### config.mk
export PLATFORM = asap7
export DESIGN_NAME = boxcar_trigger
export DESIGN_NICKNAME = d
export VERILOG_FILES = /design/src/rtl/boxcar_trigger.sv
export SDC_FILE = /design/constraint.sdc
export NUM_CORES = 1
export LEC_CHECK = 0
export BUFFER_PORTS_ARGS = -buffer_cell BUFx2_ASAP7_75t_R
export CORE_ASPECT_RATIO = 1.25
export CORE_MARGIN = 1
export CORE_UTILIZATION = 53
export CORNER = BC
export CTS_BUF_LIST = BUFx16f_ASAP7_75t_R
export CTS_CLUSTER_DIAMETER = 15
export CTS_CLUSTER_SIZE = 24
export DETAILED_ROUTE_END_ITERATION = 8
export PLACE_DENSITY = 0.79
export SETUP_SLACK_MARGIN = 30.0
export SLEW_MARGIN = 40
export SYNTH_ARGS = -nofsm -noshare
export SYNTH_HDL_FRONTEND = slang
export SYNTH_SLANG_ARGS = --single-unit
### constraint.sdc
# times in ps, capacitances in fF
create_clock -name clk_i -period 270 [get_ports clk_i]
set_input_delay 13.5 -clock clk_i [delete_from_list [all_inputs] [get_ports clk_i]]
set_output_delay 13.5 -clock clk_i [all_outputs]
set_load 0.5 [all_outputs]
### src/rtl/boxcar_trigger.sv
// Running boxcar sum with a threshold trigger and a holdoff FSM.
// Define BOXCAR_TRIGGER_ABS_EN to compare |sum| (one extra registered stage) instead of the signed sum.
module boxcar_trigger #(
    parameter int NSAMP   = 1,
    parameter int NBITS   = 14,
    parameter int SUMBITS = 24,
    parameter int PRIME   = 40
) (
    input  logic                     clk_i,
    input  logic                     rst_ni,
    input  logic [NBITS*NSAMP-1:0]   dat_i,
    input  logic [NBITS*NSAMP-1:0]   dly_i,
    input  logic [SUMBITS-1:0]       thresh_i,
    input  logic [15:0]              holdoff_i,
    input  logic                     trig_en_i,
    output logic [SUMBITS-1:0]       sum_o,
    output logic                     trig_o,
    output logic                     armed_o
);

    localparam int PCW = (PRIME > 1) ? $clog2(PRIME) : 1;
    localparam logic [PCW-1:0] PRIME_LAST = PCW'(PRIME - 1);

    typedef enum logic [1:0] {
        ST_PRIME,
        ST_ARMED,
        ST_HOLD
    } state_t;

    logic [NBITS:0]   diff_q [NSAMP];
    logic [SUMBITS-1:0] diff_sum;
    logic [SUMBITS-1:0] s2_q;
    logic [SUMBITS-1:0] sum_q;
    logic [SUMBITS-1:0] cmp_val;
    logic               hit;

    state_t             state;
    logic [PCW-1:0]     prime_cnt;
    logic [15:0]        hold_cnt;
    logic               trig_q;
    logic               armed_q;

    // S1: per-lane difference, one bit wider than a sample so it cannot overflow.
    // NOTE: the lane array is a bank of pipeline flops, not a RAM, so it is reset with the rest.
    always_ff @(posedge clk_i or negedge rst_ni) begin
        if (!rst_ni) begin
            for (int i = 0; i < NSAMP; i++) diff_q[i] <= '0;
        end else begin
            for (int i = 0; i < NSAMP; i++) begin
                // NOTE: non-blocking so every flop samples pre-edge values regardless of block order.
                diff_q[i] <= {dat_i[NBITS*i+NBITS-1], dat_i[NBITS*i +: NBITS]}
                           - {dly_i[NBITS*i+NBITS-1], dly_i[NBITS*i +: NBITS]};
            end
        end
    end

    // NOTE: the accumulator gets a default before the loop, so no latch is inferred.
    always_comb begin
        diff_sum = '0;
        for (int i = 0; i < NSAMP; i++) begin
            diff_sum = diff_sum + {{(SUMBITS-NBITS-1){diff_q[i][NBITS]}}, diff_q[i]};
        end
    end

    // S2 registers the lane total; S3 accumulates it, wrapping modulo 2^SUMBITS.
    always_ff @(posedge clk_i or negedge rst_ni) begin
        if (!rst_ni) begin
            s2_q  <= '0;
            sum_q <= '0;
        end else begin
            s2_q  <= diff_sum;
            sum_q <= sum_q + s2_q;
        end
    end

    assign sum_o = sum_q;

`ifdef BOXCAR_TRIGGER_ABS_EN
    localparam logic [SUMBITS-1:0] MOST_NEG = {1'b1, {(SUMBITS-1){1'b0}}};
    localparam logic [SUMBITS-1:0] MOST_POS = {1'b0, {(SUMBITS-1){1'b1}}};

    logic [SUMBITS-1:0] abs_q;

    // Most-negative has no positive twin, so it saturates to the largest positive value.
    always_ff @(posedge clk_i or negedge rst_ni) begin
        if (!rst_ni) begin
            abs_q <= '0;
        end else if (sum_q == MOST_NEG) begin
            abs_q <= MOST_POS;
        end else if (sum_q[SUMBITS-1]) begin
            abs_q <= -sum_q;
        end else begin
            abs_q <= sum_q;
        end
    end

    assign cmp_val = abs_q;
`else
    assign cmp_val = sum_q;
`endif

    assign hit = $signed(cmp_val) > $signed(thresh_i);

    // Holdoff FSM; holdoff_i is captured only at the firing edge.
    always_ff @(posedge clk_i or negedge rst_ni) begin
        if (!rst_ni) begin
            state     <= ST_PRIME;
            prime_cnt <= '0;
            hold_cnt  <= '0;
            trig_q    <= 1'b0;
            armed_q   <= 1'b0;
        end else begin
            trig_q <= 1'b0;
            case (state)
                ST_PRIME: begin
                    if (prime_cnt == PRIME_LAST) begin
                        state   <= ST_ARMED;
                        armed_q <= 1'b1;
                    end else begin
                        prime_cnt <= prime_cnt + PCW'(1);
                    end
                end
                ST_ARMED: begin
                    if (hit && trig_en_i) begin
                        trig_q   <= 1'b1;
                        state    <= ST_HOLD;
                        hold_cnt <= holdoff_i;
                        armed_q  <= 1'b0;
                    end
                end
                ST_HOLD: begin
                    if (hold_cnt == 16'd0) begin
                        state   <= ST_ARMED;
                        armed_q <= 1'b1;
                    end else begin
                        hold_cnt <= hold_cnt - 16'd1;
                    end
                end
                default: begin
                    state   <= ST_PRIME;
                    armed_q <= 1'b0;
                end
            endcase
        end
    end

    assign trig_o  = trig_q;
    assign armed_o = armed_q;

endmodule

### asap7_excerpts/config.mk
# From asap7/config.mk (excerpt)
# The design's config.mk overrides what is set with ?=.
export DONT_USE_CELLS          = *x1p*_ASAP7* *xp*_ASAP7*
export DONT_USE_CELLS          += SDF* ICG*
export IO_PLACER_H             ?= M4
export IO_PLACER_V             ?= M5
export PLACE_DENSITY ?= 0.60
export MIN_ROUTING_LAYER       ?= M2
export MIN_CLK_ROUTING_LAYER   ?= M4
export MAX_ROUTING_LAYER       ?= M7
### asap7_excerpts/tech.lef
# From asap7/lef/asap7_tech_1x_201209.lef (excerpt)
LAYER M2
  TYPE ROUTING ;
  DIRECTION HORIZONTAL ;
  WIDTH 0.018 ;
  PITCH 0.045 0.036 ;
END M2
LAYER M3
  TYPE ROUTING ;
  DIRECTION VERTICAL ;
  PITCH 0.036 ;
  WIDTH 0.018 ;
END M3
LAYER M4
  TYPE ROUTING ;
  DIRECTION HORIZONTAL ;
  PITCH 0.048 ;
  WIDTH 0.024 ;
END M4
LAYER M5
  TYPE ROUTING ;
  DIRECTION VERTICAL ;
  PITCH 0.048 ;
  WIDTH 0.024 ;
END M5
LAYER M6
  TYPE ROUTING ;
  DIRECTION HORIZONTAL ;
  PITCH 0.064 ;
  WIDTH 0.032 ;
END M6
LAYER M7
  TYPE ROUTING ;
  DIRECTION VERTICAL ;
  PITCH 0.064 ;
  WIDTH 0.032 ;
  TYPE ROUTING ;
  DIRECTION VERTICAL ;
END M7
# From asap7/lef/asap7sc7p5t_28_R_1x_220121a.lef (excerpt)
SITE asap7sc7p5t
  CLASS CORE ;
  SIZE 0.054 BY 0.270 ;
END asap7sc7p5t
### asap7_excerpts/setRC.tcl
# From asap7/setRC.tcl (excerpt)
# kohm/um and fF/um, for estimates until the routed wires are extracted.
set_layer_rc -layer M2 -resistance 4.62311E-02 -capacitance 1.84542E-01
set_layer_rc -layer M3 -resistance 3.63251E-02 -capacitance 1.53955E-01
set_layer_rc -layer M4 -resistance 2.03083E-02 -capacitance 1.89434E-01
set_layer_rc -layer M5 -resistance 1.93005E-02 -capacitance 1.71593E-01
set_layer_rc -layer M6 -resistance 1.18619E-02 -capacitance 1.76146E-01
set_layer_rc -layer M7 -resistance 1.25311E-02 -capacitance 1.47030E-01
set_wire_rc -signal -resistance 3.23151E-02 -capacitance 1.73323E-01
set_wire_rc -clock -resistance 5.13971E-02 -capacitance 1.44549E-01
### asap7_excerpts/cells.lib
/* Parts of the Liberty data used for synthesis and timing (excerpt, values as in the source). It
   holds, for a selection of cell families, the type with the most instances after synthesis of run
   1. Some cells of the worst setup path after layout of run 1 are included. Some of that path's
   arcs have their delay table, with only the index points near the path's slews and loads. Where
   several tables fit an arc's edges, the slowest sets its delay; tables that set no delay on this
   path are left out. Further tables are examples, with their first few index points only. Units and
   nominal conditions, the same in each file, are given once. Other cells, attributes and tables are
   omitted. */
/* asap7/lib/NLDM/asap7sc7p5t_AO_RVT_FF_nldm_211120.lib.gz */
library (asap7sc7p5t_AO_RVT_FF_nldm_211120) {
  delay_model : table_lookup;
  capacitive_load_unit (1,ff);
  leakage_power_unit : "1pW";
  time_unit : "1ps";
  voltage_unit : "1V";
  input_threshold_pct_fall : 50;
  input_threshold_pct_rise : 50;
  nom_temperature : 0;
  nom_voltage : 0.77;
  output_threshold_pct_fall : 50;
  output_threshold_pct_rise : 50;
  slew_lower_threshold_pct_fall : 10;
  slew_lower_threshold_pct_rise : 10;
  slew_upper_threshold_pct_fall : 90;
  slew_upper_threshold_pct_rise : 90;
  operating_conditions (PVT_0P77V_0C) {
    process : 1;
    temperature : 0;
    voltage : 0.77;
  }
  lu_table_template (delay_template_7x7_x1) {
    variable_1 : input_net_transition;
    variable_2 : total_output_net_capacitance;
  }
  cell (AO222x2_ASAP7_75t_R) {
    area : 0.17496;
    pin (Y) {
      direction : output;
      function : "(A1 * A2) + (B1 * B2) + (C1 * C2)";
      max_capacitance : 92.16;
      timing () {
        related_pin : "C2";
        timing_sense : positive_unate;
        timing_type : combinational;
        when : "(A1 * !A2 * B1 * !B2 * C1)";
        cell_fall (delay_template_7x7_x1) {
          index_1 ("10, 20");
          index_2 ("1.44, 2.88");
          values ( \
            "30.2779, 33.4223", \
            "32.9546, 36.1021" \
          );
        }
      }
    }
    pin (A1) {
      direction : input;
      capacitance : 0.612009;
    }
    pin (A2) {
      direction : input;
      capacitance : 0.577875;
    }
    pin (B1) {
      direction : input;
      capacitance : 0.608173;
    }
    pin (B2) {
      direction : input;
      capacitance : 0.561761;
    }
    pin (C1) {
      direction : input;
      capacitance : 0.652363;
    }
    pin (C2) {
      direction : input;
      capacitance : 0.609353;
    }
  }
}
/* asap7/lib/NLDM/asap7sc7p5t_INVBUF_RVT_FF_nldm_220122.lib.gz */
library (asap7sc7p5t_INVBUF_RVT_FF_nldm_211120) {
  cell (INVx1_ASAP7_75t_R) {
    area : 0.04374;
    leakage_power () {
      value : 32.6162;
    }
    pin (Y) {
      direction : output;
      function : "!A";
      max_capacitance : 46.08;
    }
    pin (A) {
      direction : input;
      capacitance : 0.683716;
    }
  }
}
/* asap7/lib/NLDM/asap7sc7p5t_OA_RVT_FF_nldm_211120.lib.gz */
library (asap7sc7p5t_OA_RVT_FF_nldm_211120) {
  lu_table_template (delay_template_7x7_x1) {
    variable_1 : input_net_transition;
    variable_2 : total_output_net_capacitance;
  }
  cell (OA31x2_ASAP7_75t_R) {
    area : 0.2187;
    pin (Y) {
      direction : output;
      function : "(A1 * B1) + (A2 * B1) + (A3 * B1)";
      max_capacitance : 92.16;
      timing () {
        related_pin : "A1";
        timing_sense : positive_unate;
        timing_type : combinational;
        cell_fall (delay_template_7x7_x1) {
          index_1 ("20, 40, 80");
          index_2 ("1.44, 2.88");
          values ( \
            "19.7821, 22.313", \
            "22.1453, 24.7553", \
            "25.3712, 28.1527" \
          );
        }
      }
    }
    pin (A1) {
      direction : input;
      capacitance : 0.976859;
    }
    pin (A2) {
      direction : input;
      capacitance : 0.981166;
    }
    pin (A3) {
      direction : input;
      capacitance : 1.15869;
    }
    pin (B1) {
      direction : input;
      capacitance : 0.556164;
    }
  }
}
/* asap7/lib/NLDM/asap7sc7p5t_SIMPLE_RVT_FF_nldm_211120.lib.gz */
library (asap7sc7p5t_SIMPLE_RVT_FF_nldm_250407) {
  lu_table_template (delay_template_7x7) {
    variable_1 : input_net_transition;
    variable_2 : total_output_net_capacitance;
  }
  cell (MAJx2_ASAP7_75t_R) {
    area : 0.13122;
    pin (Y) {
      direction : output;
      function : "(A * B) + (A * C) + (B * C)";
      max_capacitance : 92.16;
      timing () {
        related_pin : "A";
        timing_sense : positive_unate;
        timing_type : combinational;
        when : "(!B * C)";
        cell_rise (delay_template_7x7) {
          index_1 ("20, 40, 80");
          index_2 ("1.44, 2.88");
          values ( \
            "21.0802, 23.6593", \
            "25.2244, 27.8291", \
            "30.6566, 33.3296" \
          );
        }
      }
    }
    pin (A) {
      direction : input;
      capacitance : 0.660089;
    }
    pin (B) {
      direction : input;
      capacitance : 1.2507;
    }
    pin (C) {
      direction : input;
      capacitance : 1.07706;
    }
  }
  cell (OR3x1_ASAP7_75t_R) {
    area : 0.08748;
    cell_leakage_power : 72.8067;
    leakage_power () {
      value : 72.8067;
    }
    pin (Y) {
      direction : output;
      function : "(A) + (B) + (C)";
      max_capacitance : 46.08;
    }
    pin (A) {
      direction : input;
      capacitance : 0.653695;
    }
    pin (B) {
      direction : input;
      capacitance : 0.613187;
    }
    pin (C) {
      direction : input;
      capacitance : 0.646268;
    }
  }
  cell (XNOR2x2_ASAP7_75t_R) {
    area : 0.16038;
    cell_leakage_power : 154.365;
    leakage_power () {
      value : 154.365;
    }
    pin (Y) {
      direction : output;
      function : "(A * B) + (!A * !B)";
      max_capacitance : 92.16;
      timing () {
        related_pin : "A";
        timing_sense : non_unate;
        timing_type : combinational;
        cell_rise (delay_template_7x7) {
          index_1 ("5, 10, 20");
          index_2 ("1.44, 2.88");
          values ( \
            "20.7353, 23.0027", \
            "21.8907, 24.1635", \
            "23.9129, 26.1828" \
          );
        }
      }
    }
    pin (A) {
      direction : input;
      capacitance : 1.08224;
    }
    pin (B) {
      direction : input;
      capacitance : 1.01434;
    }
  }
}
/* asap7/lib/NLDM/asap7sc7p5t_SEQ_RVT_FF_nldm_220123.lib */
library (asap7sc7p5t_SEQ_RVT_FF_nldm_220123) {
  power_lut_template (passive_power_template_7x1) {
    variable_1 : input_transition_time;
  }
  cell (DFFASRHQNx1_ASAP7_75t_R) {
    area : 0.37908;
    leakage_power () {
      value : 190.671;
    }
    pin (QN) {
      direction : output;
      function : "IQN";
      max_capacitance : 46.08;
    }
    pin (CLK) {
      direction : input;
      capacitance : 0.503152;
      internal_power () {
        when : "(!D * !RESETN * !SETN * !QN)";
        rise_power (passive_power_template_7x1) {
          index_1 ("5, 10, 20");
          values ( \
            "0.3345, 0.32966, 0.324972" \
          );
        }
      }
    }
    pin (D) {
      direction : input;
      capacitance : 0.623429;
    }
    pin (RESETN) {
      direction : input;
      capacitance : 0.802909;
    }
    pin (SETN) {
      direction : input;
      capacitance : 1.16446;
    }
    ff (IQN,IQNN) {
      clear : "!SETN";
      clocked_on : "CLK";
      next_state : "!D";
      preset : "!RESETN";
    }
  }
}
* Word-level counts from Yosys, hierarchy flattened
Index checks and enable logic that the tools add are counted.
** Storage, ports and cells
- Register bits after elaboration :: 80
- Input port bits :: 71
- Output and inout port bits :: 26
- Logic and storage cells :: 41
** Operators by class
- Add/sub/neg operators :: 4
- Order comparisons :: 1
- Eq/ne operators :: 7
- Muxes and demuxes :: 13
- Bitwise logic cells :: 1
- Reductions and logical operators :: 7
** Operators with widths (count)
- $mux 16 :: 2
- $pmux 16 s2 :: 1
- $add 24x24->24 :: 1
- $gt 24x24->1 :: 1
- $logic_not 16->1 :: 1
- $sub 16x1->16 const B :: 1
- $sub 14x14->15 :: 1
- $ne 2x2->1 const B :: 4
- $add 6x1->6 const B :: 1
- $eq 6x6->1 const B :: 1
- $mux 2 :: 3
- $pmux 2 s3 :: 1
- $reduce_and 3->1 :: 2
- $mux 1 :: 5
- $pmux 1 s3 :: 1
- $eq 2x1->1 const B :: 1
- $eq 2x2->1 const B :: 1
- $logic_not 2->1 :: 1
- $reduce_and 2->1 :: 1
- $reduce_bool 2->1 :: 1
- $logic_and 1x1->1 :: 1
- $not 1->1 :: 1

* Longest topological paths before layout
Gate-level depths: netlist of run 1.
- Depth in word-level cells :: 4
- Gate-level depth with buffers :: 12
- Mapped depth without buffers :: 12

* Worst setup path before layout of run 1
No wires, ideal clock.
- Kind :: flip-flop to flip-flop
- From :: register sum_q[0] (netlist: sum_o[0])
- To :: register sum_q[20] (netlist: sum_o[20])
- Setup time :: 14.7 ps
- Arrival time :: 276.8 ps
- Required time :: 255.3 ps
- Slack :: -21.4 ps
- Cell stages (with the launch flop) :: 12
- Buffers on the path :: 1
- Period minus slack after synthesis :: 291.4 ps
- Path through :: DFFASRHQNx1 BUFx2 NOR2x1 FAx1 MAJx2 MAJx2 OA211x2 AOI211x1 OA31x2 AO21x1 AO222x2 XNOR2x2
** On the way
- Word-level cells in the longest chain between the ends :: 1
** Ends and longest elaborated chain
- start, declared :: RTL line 33 : logic [SUMBITS-1:0] sum_q;
- start signal, assigned :: RTL line 72 : sum_q <= sum_q + s2_q;
- $add 24x24->24 :: RTL line 72
Every way passes these cells.
A chain may end at the register's enable or synchronous reset.

* Worst setup path after layout of run 1
Same ends and word-level chain as after synthesis.

* Cells and area after synthesis of run 1, for the excerpt's cell types
** Instances and area
- INVx1 :: count 98, area of all instances 4.287 um^2
- DFFASRHQNx1 :: count 79, area of all instances 29.947 um^2
- XNOR2x2 :: count 54, area of all instances 8.661 um^2
- OR3x1 :: count 33, area of all instances 2.887 um^2
- MAJx2 :: count 16, area of all instances 2.100 um^2
- OA31x2 :: count 4, area of all instances 0.875 um^2
- AO222x2 :: count 1, area of all instances 0.175 um^2
- other types (36) :: count 377, area of all instances 42.005 um^2
- all cells :: count 662, area of all instances 90.935 um^2

* Worst setup path after layout of run 1, arc by arc
With extracted wires. A load is pins plus wire; the timer also models wire resistance, so a delay can differ from the table's value at that load.
** Launch
- Kind :: flip-flop to flip-flop
- Clock arrival at the launching flip-flop :: 37.4 ps
** Arcs
- DFFASRHQNx1 :: timing arc CLK to QN, transitions rise to rise, wire delay to the input 0.0 ps, input transition 9.0 ps, load capacitance 2.95 fF, cell delay 47.6 ps
- NOR2x2 :: timing arc A to Y, transitions rise to fall, wire delay to the input 0.3 ps, input transition 28.1 ps, load capacitance 2.35 fF, cell delay 13.5 ps
- FAx1 :: timing arc A to CON, transitions fall to rise, wire delay to the input 0.2 ps, input transition 14.6 ps, load capacitance 1.96 fF, cell delay 23.0 ps
- MAJx2 :: timing arc A to Y, transitions rise to rise, wire delay to the input 0.2 ps, input transition 37.2 ps, load capacitance 1.17 fF, cell delay 24.1 ps
- MAJx2 :: timing arc C to Y, transitions rise to rise, wire delay to the input 0.1 ps, input transition 8.9 ps, load capacitance 1.56 fF, cell delay 18.2 ps
- OA211x2 :: timing arc A1 to Y, transitions rise to rise, wire delay to the input 0.1 ps, input transition 9.8 ps, load capacitance 1.94 fF, cell delay 21.6 ps
- AOI211x1 :: timing arc B to Y, transitions rise to fall, wire delay to the input 0.1 ps, input transition 11.7 ps, load capacitance 3.47 fF, cell delay 15.0 ps
- OA31x2 :: timing arc A1 to Y, transitions fall to fall, wire delay to the input 0.6 ps, input transition 40.6 ps, load capacitance 1.34 fF, cell delay 22.0 ps
- AO21x2 :: timing arc B to Y, transitions fall to fall, wire delay to the input 0.1 ps, input transition 9.4 ps, load capacitance 3.00 fF, cell delay 21.7 ps
- AO222x2 :: timing arc C2 to Y, transitions fall to fall, wire delay to the input 0.2 ps, input transition 12.3 ps, load capacitance 1.41 fF, cell delay 30.8 ps
- XNOR2x2 :: timing arc A to Y, transitions fall to rise, wire delay to the input 0.1 ps, input transition 11.1 ps, load capacitance 0.72 fF, cell delay 21.0 ps
** At the end point
- Arrival time :: 298.1 ps
- Required time :: 292.4 ps
- Slack :: -5.7 ps

==> results of run 1 <==
-- power by group --
| part | switching, uW | internal (uW) |
|---|---|---|
| Clock | 196 | 313 |
| Sequential | 127 | 601 |
| Combinational | 788 | 1170 |
-- logic make-up after synthesis --
logic type               Yosys count
AO/OA/AOI/OAI                    155
XOR/XNOR                          87
adder cells (fa/ha/maj)           19
buffers and inverters            133
flip-flops                        79
other                              1
AND/OR/NAND/NOR                  188
-- cells in the mapped netlist (4+ instances only) --
master,instances,area (um2)
AND2x2,29,2.54
AND3x1,30,2.62
AND4x1,9,0.919
AO21x1,30,2.62
AO221x1,5,0.729
AO22x1,4,0.525
AO32x1,7,0.816
AOI211x1,15,2.62
AOI21x1,4,0.467
AOI22x1,10,1.46
BUFx2,25,1.82
BUFx3,7,0.612
DFFASRHQNx1,79,29.9
INVx1,98,4.29
MAJx2,16,2.10
NAND2x1,22,1.92
NOR2x1,17,1.49
OA211x2,15,1.75
OA21x2,29,2.96
OA22x2,7,1.02
OA31x2,4,0.875
OAI21x1,15,1.75
OR2x2,23,2.01
OR3x1,33,2.89
OR4x1,10,1.02
OR5x1,6,0.700
XNOR2x2,54,8.66
XOR2x2,31,4.97
-- state kept, by name, summed over array words and instances, names as in the netlist --
| register | flops |
|---|---|
| diff_q | 15 |
| hold_cnt | 16 |
| prime_cnt | 6 |
| s2_q | 15 |
| state | 2 |
| sum_o | 24 |
| trig_o | 1 |
-- area by class of cell --
class | count | area (um2) | area share, %
Inverter | 98 | 4.39 | 3.84
Sequential cell | 79 | 29.9 | 26.2
Clock inverter | 7 | 0.481 | 0.421
Multi-Input combinational cell | 449 | 54.3 | 47.5
Clock buffer | 9 | 2.89 | 2.53
Timing Repair Buffer | 192 | 15.8 | 13.8
Tap cell | 106 | 3.09 | 2.70
Tie cell | 79 | 3.46 | 3.02
-- metrics by stage --
| step | utilization (%) | hold slack [ps] | total power, uW | worst slack (ps) | setup TNS (ps) |
|---|---|---|---|---|---|
| 6_report | 68.5 | 2.49 | 3190 | -5.74 | -5.74 |
| 5_1_grt | 68.5 | 2.01 | 3300 | -14.0 | -49.8 |
| 4_1_cts | 68.1 | 0.169 | 3180 | -7.41 | -7.41 |
| 3_5_place_dp | 63.9 | 12.1 | 2590 | -11.0 | -23.9 |
| 3_3_place_gp | 63.9 | 11.5 | 2560 | -7.18 | -8.10 |
| 2_1_floorplan | - | -3.40 | 2270 | -10.5 | -13.9 |
-- path summary, 6_finish.rpt --
kind                       cells past startpoint     endpoint
setup / recovery                              10    sum_o[20]
hold / removal                                 4  hold_cnt[8]
setup reg to reg                              10    sum_o[20]
hold reg to reg                                1      s2_q[6]
max in group asynchronous                      4    sum_o[20]
min in group asynchronous                      4    diff_q[0]
-- layer usage --
layer / global-route usage (%) / part of all wire (%)
M6: 0 / 0
M4: 2.26 / 7.5
M5: 2.85 / 3.8
M2: 20.1 / 34
M3: 21.5 / 54
M7: 0 / 0
-- repair_timing --
item / 4_1_cts / 5_1_grt
pin swaps: 22 / 22
gates resized for setup: 12 / 2
endpoints found under the setup margin: 32 / 33
cloned: 1 / 0
hold endpoints to repair: 17 / 0
setup buffers: 16 / 7
hold buffers: 21 / 0
-- worst max-delay path: stages, from the launching register on --
cell	delay, ps
DFFASRHQNx1	48
NOR2x2	14
FAx1	23
MAJx2	24
MAJx2	18
OA211x2	22
AOI211x1	15
OA31x2	22
AO21x2	22
AO222x2	31
XNOR2x2	21
-- cell usage in the layout (no fill, tap or decap), types with 28 or more instances in the layout --
cell type / n
OA21x2: 29
DFFASRHQNx1: 79
INVx1: 95
BUFx2: 117
OR3x1: 32
XNOR2x2: 54
TIEHIx1: 79
XOR2x2: 31
AND2x2: 28
BUFx3: 63
==> results.json, run 1 <==
{
  "powerDensity_mw_per_mm2": 27900,
  "async_flop_share_pct": 100,
  "place_area_um2": 107,
  "vias_per_cell": 6.50,
  "cp-start-kind": "flip-flop",
  "grt_pass1_wl_um": 2960,
  "worst_pin_slew_ps": 123,
  "min_period_ps": 276,
  "die_area_um2": 228,
  "post-route-period-util_pct": 102,
  "die_h_um": 16.6,
  "clk_pin_slew_ps": 9,
  "avgRoutedWirePerCell_um": 1.72,
  "synth_compound_gate_area_share_pct": 21.5,
  "grt_usage_pct": 9.64,
  "yosys_warnings": 1,
  "crit_start": "sum_o[0]",
  "status": "finished, violations left",
  "rrSetupSlack_ps": -6,
  "layout.cells.non_filler": 1019,
  "syn_area_per_cell_um2": 0.137,
  "arrival_ps": 298,
  "row_count": 53,
  "area_delta_synth_final_pct": 25.7,
  "htreeDepth": 3,
  "place_congestion": 0.534,
  "initial_utilization_pct": 54.5,
  "hp-start": "holdoff_i[8]",
  "die_width_um": 13.7,
  "wl_um": 1750,
  "nets": 982,
  "synth-xor-area-share_pct": 15.4,
  "synth_cells": 662,
  "m3_length_um": 953,
  "ys_types": 43,
  "vias": 6626,
  "rsz0062_at_grt": "yes",
  "finalWorstSetupSlack_ps": -5.74,
  "clock_skew_ps": 3.00,
  "drive_gt1_share_pct": 47.6,
  "gr-total-overflow": 0,
  "required_ps": 292,
  "drc_errors": 0,
  "portBuffers": 96,
  "slew_headroom_pct": 61.5,
  "core-area_um2": 167,
  "drv_cap": 0,
  "hp-class": "in2reg",
  "postRouteAntennaNets": 0,
  "path_max_fanout": 4,
  "cts_tree": "built",
  "finalHoldViolCount": 0,
  "setup_viol": 1,
  "violations": "negative setup slack",
  "dpl.cell_count": 958,
  "max_freq_ghz": 3.63,
  "cts_sinks": 79,
  "place_hpwl_um": 1370,
  "first_pass_iters": 4,
  "cts_buffers": 9,
  "leakage_uw": 0.0686,
  "m2_length_um": 599,
  "synth_comb_area_leader": "compound AO/OA/AOI/OAI gates",
  "synth_ff_type": "DFFASRHQNx1",
  "io_pins": 97,
  "grt_max_degree": 77,
  "synth_area_um2": 90.9,
  "crit_path_end_kind": "flip-flop",
  "critPathKind": "reg2reg",
  "slew_viol_final": 0,
  "diodes": 0,
  "drtIter0Drc": 172,
  "peakVddDrop_mv": 7.73,
  "synth-simple-area-share_pct": 19.2,
  "cts_buffer_depth": 2,
  "clockRootBuffer": "BUFx16f",
  "synthAdderAreaFrac_pct": 2.98,
  "insertion_delay_ps": 38,
  "ys_ff_latch": 79,
  "r2r-start": "sum_o[0]",
  "seq_area_frac_synth_pct": 32.9,
  "fillers": 848,
  "wl_m4_um": 131,
  "fin_area_um2": 114,
  "grt_pass1_vias": 6533
}
Power figures use the tool's default switching activity.
==> run 2: changes to the inputs <==
--- a/config.mk
+++ b/config.mk
@@ -11,9 +11,9 @@
 export CORE_UTILIZATION = 53
 export CORNER = BC
 export CTS_BUF_LIST = BUFx16f_ASAP7_75t_R
-export CTS_CLUSTER_DIAMETER = 15
 export CTS_CLUSTER_SIZE = 24
 export DETAILED_ROUTE_END_ITERATION = 8
+export GPL_TIMING_DRIVEN = 0
 export PLACE_DENSITY = 0.79
 export SETUP_SLACK_MARGIN = 30.0
 export SLEW_MARGIN = 40
==> results.json, run 2 (synthesis results as in run 1) <==
{
  "status": "finished, violations left",
  "violations": "negative hold slack, negative setup slack",
  "clockRootBuffer": "BUFx16f",
  "clk_pin_slew_ps": 10,
  "cp-start-kind": "flip-flop",
  "peakVddDrop_mv": 8.19,
  "min_period_ps": 278,
  "cts_buffers": 9,
  "holdWs_ps": -0.00407,
  "die_h_um": 16.6,
  "die_width_um": 13.7,
  "arrival_ps": 303,
  "reg2reg_to": "sum_o[20]",
  "drc_errors": 0,
  "setup_viol": 15,
  "required_ps": 294,
  "grt_usage_pct": 9.49,
  "fin_area_um2": 116,
  "portBuffers": 94,
  "first_pass_iters": 4,
  "drv_cap": 0,
  "slew_viol_final": 0,
  "hp-class": "in2reg",
  "avgRoutedWirePerCell_um": 1.74,
  "r2r-start": "sum_o[0]",
  "leakage_uw": 0.0711,
  "clock_skew_ps": 4.91,
  "largest_reg_flops": 24,
  "insertion_delay_ps": 40,
  "reg2reg_depth": 11,
  "post-route-period-util_pct": 103,
  "max_freq_ghz": 3.59,
  "critPathKind": "reg2reg",
  "grt_max_degree": 80,
  "slew_headroom_pct": 80.0,
  "fillers": 892,
  "powerDensity_mw_per_mm2": 27600,
  "nets": 985,
  "row_count": 53,
  "path_max_fanout": 3,
  "crit_start": "sum_o[0]",
  "setup.worst_path.end": "sum_o[20]",
  "area_delta_synth_final_pct": 27.1,
  "cts_tree": "built",
  "diodes": 0,
  "rsz0062_at_grt": "yes",
  "cts_buffer_depth": 2,
  "utilization_pct": 69.2,
  "grt_pass1_vias": 6624,
  "htreeDepth": 3,
  "die_area_um2": 228,
  "postRouteAntennaNets": 0,
  "crit_path_end_kind": "flip-flop",
  "worst_pin_slew_ps": 64.1,
  "final_common_cell": "BUFx2",
  "finalWorstSetupSlack_ps": -8.41,
  "drive_gt1_share_pct": 47.6,
  "gr-total-overflow": 0,
  "drtIter0Drc": 185,
  "wl_um": 1780,
  "finalHoldViolCount": 1,
  "most-common-layout-cells": "BUFx2, INVx1, DFFASRHQNx1, TIEHIx1, XNOR2x2",
  "rrSetupSlack_ps": -8,
  "vias": 6687,
  "place_hpwl_um": 1310,
  "place_area_um2": 105,
  "core-area_um2": 167,
  "cts_sinks": 79,
  "vias_per_cell": 6.54,
  "grt_pass1_wl_um": 2910,
  "initial_utilization_pct": 54.5,
  "io_pins": 97,
  "place_congestion": 0.540
}
[run 2: where the power goes]
group / switching [uW] / total [uW] / internal, uW / leakage [uW]
Combinational: 811 / 1970 / 1150 / 0.0586
Clock: 200 / 514 / 314 / 0.00328
Sequential: 105 / 705 / 601 / 0.00922
Total: 1120 / 3190 / 2070 / 0.0711
[run 2: per-layer routing]
metal | GRT usage (%) | vias up | part of all wire, % | wire, um
M7 | 0 | - | 0 | 0
M6 | 0 | 0 | 0 | 0
M5 | 3.53 | 0 | 4.6 | 81
M4 | 2.41 | 73 | 6.3 | 112
M3 | 21.1 | 305 | 54 | 964
M2 | 19.0 | 3649 | 35 | 619
M1 | - | 2660 | - | -
[run 2: how the worst min path moves through the flow]
stage,depth (start not counted),startpoint,slack (ps),end
floorplan,0,rst_ni,-3,diff_q[0]
global placement,2,dly_i[1],25,diff_q[1]
detailed placement,2,dly_i[1],27,diff_q[1]
finish,4,holdoff_i[8],-0.004,hold_cnt[8]
CTS,4,holdoff_i[8],0.5,hold_cnt[8]
global route,4,holdoff_i[8],2,hold_cnt[8]
[run 2: what timing repair did]
item	in CTS	in global routing
hold endpoints to repair	14	30
gates resized for setup	4	22
cloned	1	2
hold buffers	19	3
setup endpoints to repair	32	34
pin swaps	17	24
setup buffers	21	18
[run 2: worst max-delay path: stages (launching register included)]
cell         delay, ps
DFFASRHQNx1         42
BUFx6f              15
NOR2x2               8
FAx1                22
MAJx2               24
MAJx2               18
OA211x2             22
AOI211x1            15
OA31x2              24
AO21x2              20
AO222x2             29
XNOR2x2             21
[run 2: area by class of cell]
type / count / area [um2] / area share (%)
repair buffers: 160 / 13.3 / 11.5
clock buffers: 9 / 2.89 / 2.50
well taps: 106 / 3.09 / 2.67
flip-flops and latches: 79 / 29.9 / 25.9
multi-input cells: 449 / 54.5 / 47.2
clock inverters: 7 / 0.510 / 0.442
inverters: 98 / 4.36 / 3.77
plain buffers: 35 / 3.53 / 3.05
tie cells: 79 / 3.46 / 2.99
[run 2: through the flow]
step | setup slack, ps | total power, uW | instances | TNS, ps | hold WS [ps]
CTS | -13.9 | 3120 | 997 | -85.1 | 0.460
global placement | -24.0 | 2480 | 940 | -204 | 25.4
floorplan | -10.5 | 2270 | 740 | -13.9 | -3.40
detailed placement | -29.3 | 2510 | 940 | -221 | 26.5
finish | -8.41 | 3190 | 1022 | -53.9 | -0.00407
global route | -13.3 | 3290 | 1022 | -168 | 1.94
==> run 3: changes to the inputs <==
==> constraint.sdc (replaced) <==
# times in ps, capacitances in fF
create_clock -name clk_i -period 270 [get_ports clk_i]
set_input_delay 27 -clock clk_i [delete_from_list [all_inputs] [get_ports clk_i]]
set_output_delay 27 -clock clk_i [all_outputs]
set_load 0.5 [all_outputs]
==> results.json, run 3 (synthesis results as in run 1) <==
{
  "status": "finished, violations left",
  "violations": "negative setup slack",
  "required_ps": 293,
  "most-common-layout-cells": "BUFx2, INVx1, DFFASRHQNx1, TIEHIx1, XNOR2x2",
  "wl_m4_um": 123,
  "htreeDepth": 3,
  "core-area_um2": 167,
  "m3_length_um": 926,
  "finalWorstSetupSlack_ps": -13.0,
  "drv_cap": 0,
  "r2r-start": "sum_o[0]",
  "holdWs_ps": 2.91,
  "leakage_uw": 0.0706,
  "final_common_cell": "BUFx2",
  "clk_pin_slew_ps": 10,
  "area_delta_synth_final_pct": 25.9,
  "powerDensity_mw_per_mm2": 27700,
  "clock_skew_ps": 3.49,
  "nets": 967,
  "cp-start-kind": "flip-flop",
  "io_pins": 97,
  "die_area_um2": 228,
  "crit_path_end_kind": "flip-flop",
  "avgRoutedWirePerCell_um": 1.73,
  "internal_power_uw": 2070,
  "finalHoldViolCount": 0,
  "seqPwrFrac_pct": 22.3,
  "diodes": 0,
  "m3_usage_pct": 20.5,
  "swShare_pct": 34.5,
  "wl_um": 1730,
  "vias_per_cell": 6.55,
  "place_congestion": 0.544,
  "m2_length_um": 599,
  "vias": 6563,
  "grt_usage_pct": 9.25,
  "critPathKind": "reg2reg",
  "slew_viol_final": 0,
  "slew_headroom_pct": 75.7,
  "post-route-period-util_pct": 105,
  "hp-start": "holdoff_i[8]",
  "drc_errors": 0,
  "portBuffers": 94,
  "cts_buffer_depth": 2,
  "dp_slack_ps": -30.5,
  "gr-total-overflow": 0,
  "layout.cells.non_filler": 1002,
  "clockRootBuffer": "BUFx16f",
  "min_period_ps": 283,
  "grt_pass1_wl_um": 2840,
  "top_usage_layer": "M3",
  "peakVddDrop_mv": 6.99,
  "largest_reg_flops": 24,
  "m2_usage_pct": 18.5,
  "cts_tree": "built",
  "rsz0062_at_grt": "yes",
  "arrival_ps": 306,
  "first_pass_iters": 4,
  "finalSetupTns_ps": -91.5,
  "postRouteAntennaNets": 0,
  "cts_sinks": 79,
  "hp-class": "in2reg",
  "setup_viol": 13,
  "grt_use_m4_pct": 2.23,
  "path_max_fanout": 8,
  "initial_utilization_pct": 54.5,
  "drive_gt1_share_pct": 46.5,
  "insertion_delay_ps": 38,
  "die_width_um": 13.7,
  "clock_power_share_pct": 15.6,
  "dpl.cell_count": 940,
  "grt_pass1_vias": 6530,
  "grt_max_degree": 80,
  "cts_buffers": 9,
  "row_count": 53,
  "p_sw_uw": 1090,
  "die_h_um": 16.6,
  "drtIter0Drc": 165,
  "worst_pin_slew_ps": 77.6,
  "combPwrFrac_pct": 62.1,
  "max_freq_ghz": 3.53,
  "place_hpwl_um": 1290,
  "crit_start": "sum_o[0]"
}
## run 3: metal layers
| metal | vias up | part of all wire, % |
|---|---|---|
| M4 | 70 | 7.1 |
| M7 | - | 0 |
| M2 | 3531 | 35 |
| M3 | 340 | 54 |
| M6 | 0 | 0 |
| M1 | 2622 | - |
| M5 | 0 | 4.7 |
## run 3: final timing paths
path	endpoint	slack (ps)	cells past startpoint
worst max-delay path	sum_o[21]	-13	12
worst min-delay path	hold_cnt[8]	3	3
max in group asynchronous	prime_cnt[4]	205	3
worst min register to register	s2_q[13]	31	1
worst max register to register	sum_o[21]	-13	12
min in group asynchronous	diff_q[1]	4	2
## run 3: stage by stage
step	util, %	total power [uW]	instance area [um2]
finish	68.6	3170	115
global route	68.6	3270	115
CTS	67.6	3140	113
detailed placement	63.0	2500	105
global placement	63.0	2480	105
floorplan	-	2270	95.3
## run 3: cell type report
class                      instances  area [um2]
sequential                        79        29.9
tie                               79        3.46
fill                             854        52.4
multi-input combinational        449        54.5
buffer                            35        3.53
timing repair buffer             142        12.4
clock inverter                     5       0.335
clock buffer                       9        2.89
inverter                          98        4.36
tap                              106        3.09
## run 3: timing repair
action                                  in CTS  in global routing
pin swaps                                   32                 14
cloned                                       2                  0
hold buffers                                 1                  1
resized for setup                           19                 11
endpoints found under the setup margin      33                 35
setup buffers                               37                  5
endpoints found under the hold margin        1                 10
## run 3: power groups by stage
stage / Combinational (uW) / Sequential [uW] / Clock (uW)
detailed placement: 1780 / 730 / 0
finish: 1970 / 705 / 494
global route: 2040 / 712 / 515
floorplan: 1550 / 713 / 0
CTS: 1940 / 705 / 500
global placement: 1750 / 728 / 0
## run 3: critical path, cell delays in order (launching register included)
cell and delay, ps:
DFFASRHQNx1 42, BUFx6f 17, BUFx4f 13, BUFx12f 13, OA31x2 17, OA22x2 21, OA211x2 24, OA21x2 19
OA211x2 23, BUFx6f 15, OR3x1 22, OA21x2 18, XNOR2x2 20
